`config.mk`:
```
export PLATFORM = ihp-sg13g2
export DESIGN_NAME = sfp_row_norm
export DESIGN_NICKNAME = d
export VERILOG_FILES = /design/src/rtl/sfp_row_norm.sv
export SDC_FILE = /design/constraint.sdc
export NUM_CORES = 2
export LEC_CHECK = 0
export ABC_AREA = 0
export BUFFER_PORTS_ARGS = -buffer_cell sg13g2_buf_2
export CAP_MARGIN = 25
export CORE_ASPECT_RATIO = 1.5
export CORE_UTILIZATION = 57
export DETAILED_ROUTE_END_ITERATION = 6
export PLACE_DENSITY_LB_ADDON = 0.1
export SYNTH_ARGS = -nofsm -noshare
export SYNTH_HDL_FRONTEND = slang
export SYNTH_SLANG_ARGS = --single-unit
```
`constraint.sdc`:
```
create_clock -name clk -period 23.4 [get_ports clk]
set_input_delay 1.17 -clock clk [delete_from_list [all_inputs] [get_ports clk]]
set_output_delay 1.17 -clock clk [all_outputs]
set_load 0.1 [all_outputs]
```
`src/rtl/sfp_row_norm.sv`:
```
// Row-wise normaliser: sums |lane| per row into a local and an export queue, then
// divides a later row by the combined two-core sum with an iterative restoring divider.
module sfp_row_norm #(
  parameter int col     = 8,
  parameter int bw      = 8,
  parameter int bw_psum = 2*bw+4,
  parameter int depth   = 16,
  parameter int shift   = 7
) (
  input  logic                      clk,
  input  logic                      reset,
  input  logic                      acc,
  input  logic                      div,
  input  logic [col*bw_psum-1:0]    sfp_in,
  input  logic [bw_psum+3:0]        sum_in,
  input  logic                      sum_in_valid,
  input  logic                      sum_out_rd,
  output logic [bw_psum+3:0]        sum_out,
  output logic                      sum_out_valid,
  output logic                      div_ready,
  output logic [col*bw_psum-1:0]    sfp_out,
  output logic                      out_valid,
  output logic                      div_by_zero,
  output logic                      overflow
);
  localparam int SW = bw_psum + 4;
  localparam int DW = bw_psum + 5 - shift;
  localparam int AW = $clog2(depth);
  localparam int CW = $clog2(bw_psum + 1);

  // Handshake: a row is taken on a rising edge where div && div_ready; the caller
  // holds div and sfp_in until then. acc owns the sfp_in bus whenever it is high.

  typedef enum logic {IDLE, DIV} state_t;
  state_t state, state_nxt;

  function automatic logic [bw_psum-1:0] mag_of(input logic [bw_psum-1:0] v);
    return v[bw_psum-1] ? (~v + bw_psum'(1)) : v;
  endfunction

  logic [SW-1:0] row_sum;
  always_comb begin
    row_sum = '0;
    for (int i = 0; i < col; i++)
      row_sum = row_sum + SW'(mag_of(sfp_in[bw_psum*i +: bw_psum]));
  end

  // Local queue feeds the divider, export queue feeds the partner core.
  logic [SW-1:0] iq_mem [depth];
  logic [SW-1:0] eq_mem [depth];
  logic [AW:0]   iq_wp, iq_rp, eq_wp, eq_rp;
  logic          iq_empty, iq_full, eq_empty, eq_full;
  logic          iq_pop, eq_pop, iq_push, eq_push, accept;
  logic [SW-1:0] iq_head;
  logic [DW-1:0] d_calc;

  assign iq_empty = (iq_wp == iq_rp);
  assign eq_empty = (eq_wp == eq_rp);
  assign iq_full  = (iq_wp[AW] != iq_rp[AW]) && (iq_wp[AW-1:0] == iq_rp[AW-1:0]);
  assign eq_full  = (eq_wp[AW] != eq_rp[AW]) && (eq_wp[AW-1:0] == eq_rp[AW-1:0]);
  assign iq_head  = iq_mem[iq_rp[AW-1:0]];

  assign div_ready = (state == IDLE) && !iq_empty && sum_in_valid && !acc;
  assign accept    = div && div_ready;
  assign iq_pop    = accept;
  assign eq_pop    = sum_out_rd && !eq_empty;
  assign iq_push   = acc && (!iq_full || iq_pop);
  assign eq_push   = acc && (!eq_full || eq_pop);
  assign d_calc    = DW'(iq_head >> shift) + DW'(sum_in >> shift);

  assign sum_out       = eq_empty ? '0 : eq_mem[eq_rp[AW-1:0]];
  assign sum_out_valid = !eq_empty;

  always_ff @(posedge clk) begin
    if (iq_push) iq_mem[iq_wp[AW-1:0]] <= row_sum;
    if (eq_push) eq_mem[eq_wp[AW-1:0]] <= row_sum;
  end

  always_ff @(posedge clk or posedge reset) begin
    if (reset) begin
      iq_wp    <= '0;
      iq_rp    <= '0;
      eq_wp    <= '0;
      eq_rp    <= '0;
      overflow <= 1'b0;
    end else begin
      if (iq_push) iq_wp <= iq_wp + (AW+1)'(1);
      if (iq_pop)  iq_rp <= iq_rp + (AW+1)'(1);
      if (eq_push) eq_wp <= eq_wp + (AW+1)'(1);
      if (eq_pop)  eq_rp <= eq_rp + (AW+1)'(1);
      if (acc && ((iq_full && !iq_pop) || (eq_full && !eq_pop)))
        overflow <= 1'b1;
    end
  end

  logic [CW-1:0]      cnt;
  logic [DW-1:0]      divisor;
  logic               dz;
  logic               neg     [col];
  logic [DW-1:0]      rem     [col];
  logic [bw_psum-1:0] quo     [col];
  logic [DW-1:0]      rem_nxt [col];
  logic [bw_psum-1:0] quo_nxt [col];
  logic [col*bw_psum-1:0] res_pk;
  logic               last_iter;

  assign last_iter = (state == DIV) && (cnt == CW'(bw_psum - 1));

  always_ff @(posedge clk or posedge reset) begin
    if (reset) state <= IDLE;
    else       state <= state_nxt;
  end

  always_comb begin
    state_nxt = state;
    case (state)
      IDLE: if (accept)    state_nxt = DIV;
      DIV:  if (last_iter) state_nxt = IDLE;
      default:             state_nxt = IDLE;
    endcase
  end

  // One restoring step per cycle: dividend bits stream out of quo's MSB while
  // quotient bits shift into its LSB.
  always_comb begin : div_step
    logic [DW:0]        trial;
    logic [DW:0]        diff;
    logic [bw_psum-1:0] q;
    res_pk = '0;
    for (int i = 0; i < col; i++) begin
      trial = {rem[i], quo[i][bw_psum-1]};
      diff  = trial - {1'b0, divisor};
      if (trial >= {1'b0, divisor}) begin
        rem_nxt[i] = diff[DW-1:0];
        q          = {quo[i][bw_psum-2:0], 1'b1};
      end else begin
        rem_nxt[i] = trial[DW-1:0];
        q          = {quo[i][bw_psum-2:0], 1'b0};
      end
      quo_nxt[i] = q;
      res_pk[bw_psum*i +: bw_psum] = neg[i] ? (~q + bw_psum'(1)) : q;
    end
  end

  always_ff @(posedge clk or posedge reset) begin
    if (reset) begin
      cnt         <= '0;
      divisor     <= '0;
      dz          <= 1'b0;
      sfp_out     <= '0;
      out_valid   <= 1'b0;
      div_by_zero <= 1'b0;
      for (int i = 0; i < col; i++) begin
        neg[i] <= 1'b0;
        rem[i] <= '0;
        quo[i] <= '0;
      end
    end else begin
      out_valid <= 1'b0;
      if (accept) begin
        cnt     <= '0;
        divisor <= d_calc;
        dz      <= (d_calc == '0);
        for (int i = 0; i < col; i++) begin
          neg[i] <= sfp_in[bw_psum*i + bw_psum - 1];
          rem[i] <= '0;
          quo[i] <= mag_of(sfp_in[bw_psum*i +: bw_psum]);
        end
      end else if (state == DIV) begin
        cnt <= cnt + CW'(1);
        for (int i = 0; i < col; i++) begin
          rem[i] <= rem_nxt[i];
          quo[i] <= quo_nxt[i];
        end
        if (last_iter) begin
          sfp_out     <= dz ? '0 : res_pk;
          div_by_zero <= dz;
          out_valid   <= 1'b1;
        end
      end
    end
  end

endmodule

```
==> run_results.csv <==
group,metric,value,unit
timing,grt_setup_unrepaired,"false",
drt,wl_per_cell,33.0,um
place,io_buffers,370,
timing,setup_violations,0,
timing,fmax,0.148,GHz
place,globalplace.congestion,0.537,
floorplan,fp.dieH,614,um
grt,grt_pass1_vias,56387,
timing,finalHoldViolations,0,
floorplan,die_area,259000,sq um
cts,cts_buffers,192,
timing,fin_skew,19.7,ps
grt,grt_pass1_wl,433,mm
synthesis,syn_area,128000,sq um
drt,drt-metal2-wl,149,mm
synthesis,synth.distinct_cells,39,
timing,timing.final.crit_period,6740,ps
timing,worstMarginPinSlew,895,ps
finish,nets,9191,
floorplan,die_w,421,um
drt,num_vias,59693,
drt,drt-initial-drc-count,4358,
floorplan,taps,0,
synthesis,syn-mean-instance-area,15.7,sq um
synthesis,synth_commonest_cells,"1,342 x o21ai_1, 1,219 x nand2_1, 1,144 x dfrbpq_1",
drt,dr_wl_metal3,127,mm
cts,cts_buffer_depth,4,
timing,period_share,0.288,
timing,fin_tns_setup,0,ps
finish,drive_above_1_share,0.0673,
synthesis,synthCells,8144,
min_path,hold_path_class,"reg2reg",
timing,fanout_violations,1,
synthesis,synthDominantCellAreaShare,0.439,
worst_setup_path,arrival,7040,ps
cts,post-cts-setup-buffers,0,
synthesis,yosysWarnings,1,
cts,htree_num_levels,5,
grt,grt_max_degree,17,
worst_setup_path,critical_path_class,"in2reg",
drt,dr_wl_metal4,20.5,mm
floorplan,initial_utilization,0.575,
cts,cts.hold.buffers_added,0,
floorplan,ios,379,
outcome,status,"finished with violations",
finish,syn2layout_area_growth,11.0,%
worst_setup_path,cp-start-kind,"primary input",
drt,antenna_left,0,
grt,antenna_found_initial,7,
timing,slew_headroom,0.643,
worst_setup_path,crit_fanout,8,
cts,cts_sinks,1144,
cts,ctsResizeCount,0,
worst_setup_path,cp.required,23700,ps
grt,overflow,0,
synthesis,synth_seq_area_share,0.439,
finish,antenna_cells,0,
floorplan,row_count,152,
outcome,violations,"max-fanout violations",
drt,drt_wl_total,297,mm
synthesis,yosys.area.top_type,"dfrbpq_1",
timing,slew_violations,0,
drt,topRoutingLayerUsed,"Metal5",
floorplan,coreArea,222000,sq um
cts,clock_latency,440,ps
run,maxCapViolCount,0,
drt,drt_first_pass_iters,5,
worst_setup_path,end_kind,"flip-flop",
cts,clkTransAtPathRegs,20,ps
synthesis,yosysMostFrequentCell,"o21ai_1",
grt,grt_usage,0.144,
synthesis,synth_ff_type,"dfrbpq_1",
drt,drc,0,
synthesis,ys_ff_latch,1144,
cts,tritoncts,"built",
place,hpwl,240,mm
cts,clockRootBuffer,"buf_16",
drt,via_per_inst,6.62,
synthesis,synth_area_leaders,"dfrbpq_1 44%, o21ai_1 9.5%, nand2_1 6.9%",
## placed cells by master, fill, tap and decap left out, drive strengths merged, types with 76 or more instances in the layout
cell type     n
mux4        195
nand2b       89
a21o         87
o21ai      1342
a221oi       84
or2         105
inv         250
buf        1326
nand3       152
mux2         77
xor2        298
dfrbpq     1144
nor3        149
xnor2       533
a22oi       235
nand2      1221
nor2        415
a21oi       210
tiehi       624
and2         76
nor2b       174
## path summary, 6_finish.rpt
check | startpoint | to | slack (ps) | cells after the start
setup / recovery | sfp_in[144] | iq_mem[3][18]$_DFFE_PP_ | 16660 | 24
hold / removal | sfp_out[136]$_DFFE_PP0P_ | sfp_out[136]$_DFFE_PP0P_ | 280 | 2
setup reg to reg | divisor[0]$_DFFE_PP0P_ | rem[78]$_DFFE_PP0P_ | 18610 | 23
hold reg to reg | sfp_out[136]$_DFFE_PP0P_ | sfp_out[136]$_DFFE_PP0P_ | 280 | 2
max in group asynchronous | reset | divisor[10]$_DFFE_PP0P_ | 20340 | 10
min in group asynchronous | reset | sfp_out[126]$_DFFE_PP0P_ | 1040 | 2
## cell type report
class                           count  area (sq um)
Sequential cell                  1144         56000
Tie cell                          625          4540
Timing Repair Buffer             1119          8790
Clock buffer                      207          9390
Inverter                          250          1360
Multi-Input combinational cell   5669         61500
Fill cell                       11208         80100
## flip-flops by register name (all words and copies together) (netlist names), 5 cells and up
register and cells:
rem 126, eq_mem 368, div_step.trial 19, eq_wp 5, eq_rp 5, sfp_out 160, iq_mem 256, quo 159
cnt 5, iq_rp 5, divisor 18, iq_wp 5, neg 8
## logic make-up after synthesis
| kind of cell | count (synthesis) | synth area share |
|---|---|---|
| AND/OR/NAND/NOR | 2608 | 0.170 |
| AO/OA/AOI/OAI | 1958 | 0.149 |
| buffers and inverters | 1329 | 0.0783 |
| flip-flops | 1144 | 0.439 |
| XOR/XNOR | 831 | 0.0946 |
| multiplexers | 272 | 0.0692 |
| other | 2 | 0.000114 |
## critical path, cell delays in order
cell,delay (ps)
buf_2,80
nor4_1,520
nand3b_1,180
a221oi_1,700
a22oi_1,440
o21ai_1,190
a22oi_1,120
a22oi_1,120
xnor2_1,180
xnor2_1,140
xnor2_1,330
mux2_1,240
a221oi_1,220
nor4_2,90
a221oi_1,470
o21ai_1,230
a21oi_2,110
xnor2_1,420
buf_1,250
buf_1,180
buf_1,170
buf_1,160
buf_1,210
o21ai_1,110
## metrics by stage
| step | hold WS (ps) | setup slack (ps) | area, sq um | std cells | util |
|---|---|---|---|---|---|
| 4_1_cts | 282 | 16830 | 142000 | 9014 | 0.639 |
| 6_report | 277 | 16660 | 142000 | 9014 | 0.639 |
| 3_3_place_gp | 270 | 16440 | 132000 | 8807 | 0.596 |
| 2_1_floorplan | 262 | 13290 | 132000 | 8767 | - |
| 3_5_place_dp | 275 | 16330 | 132000 | 8807 | 0.596 |
| 5_1_grt | 293 | 16330 | 142000 | 9014 | 0.639 |
## metal layers
metal / vias to the layer above / global-route usage
Metal5: - / 0.000355
Metal4: 45 / 0.0138
Metal3: 2104 / 0.221
Metal1: 29524 / -
Metal2: 28020 / 0.352
Power is not shown: default switching activity piles up to over one toggle a cycle in this logic, so the estimate is an artifact.
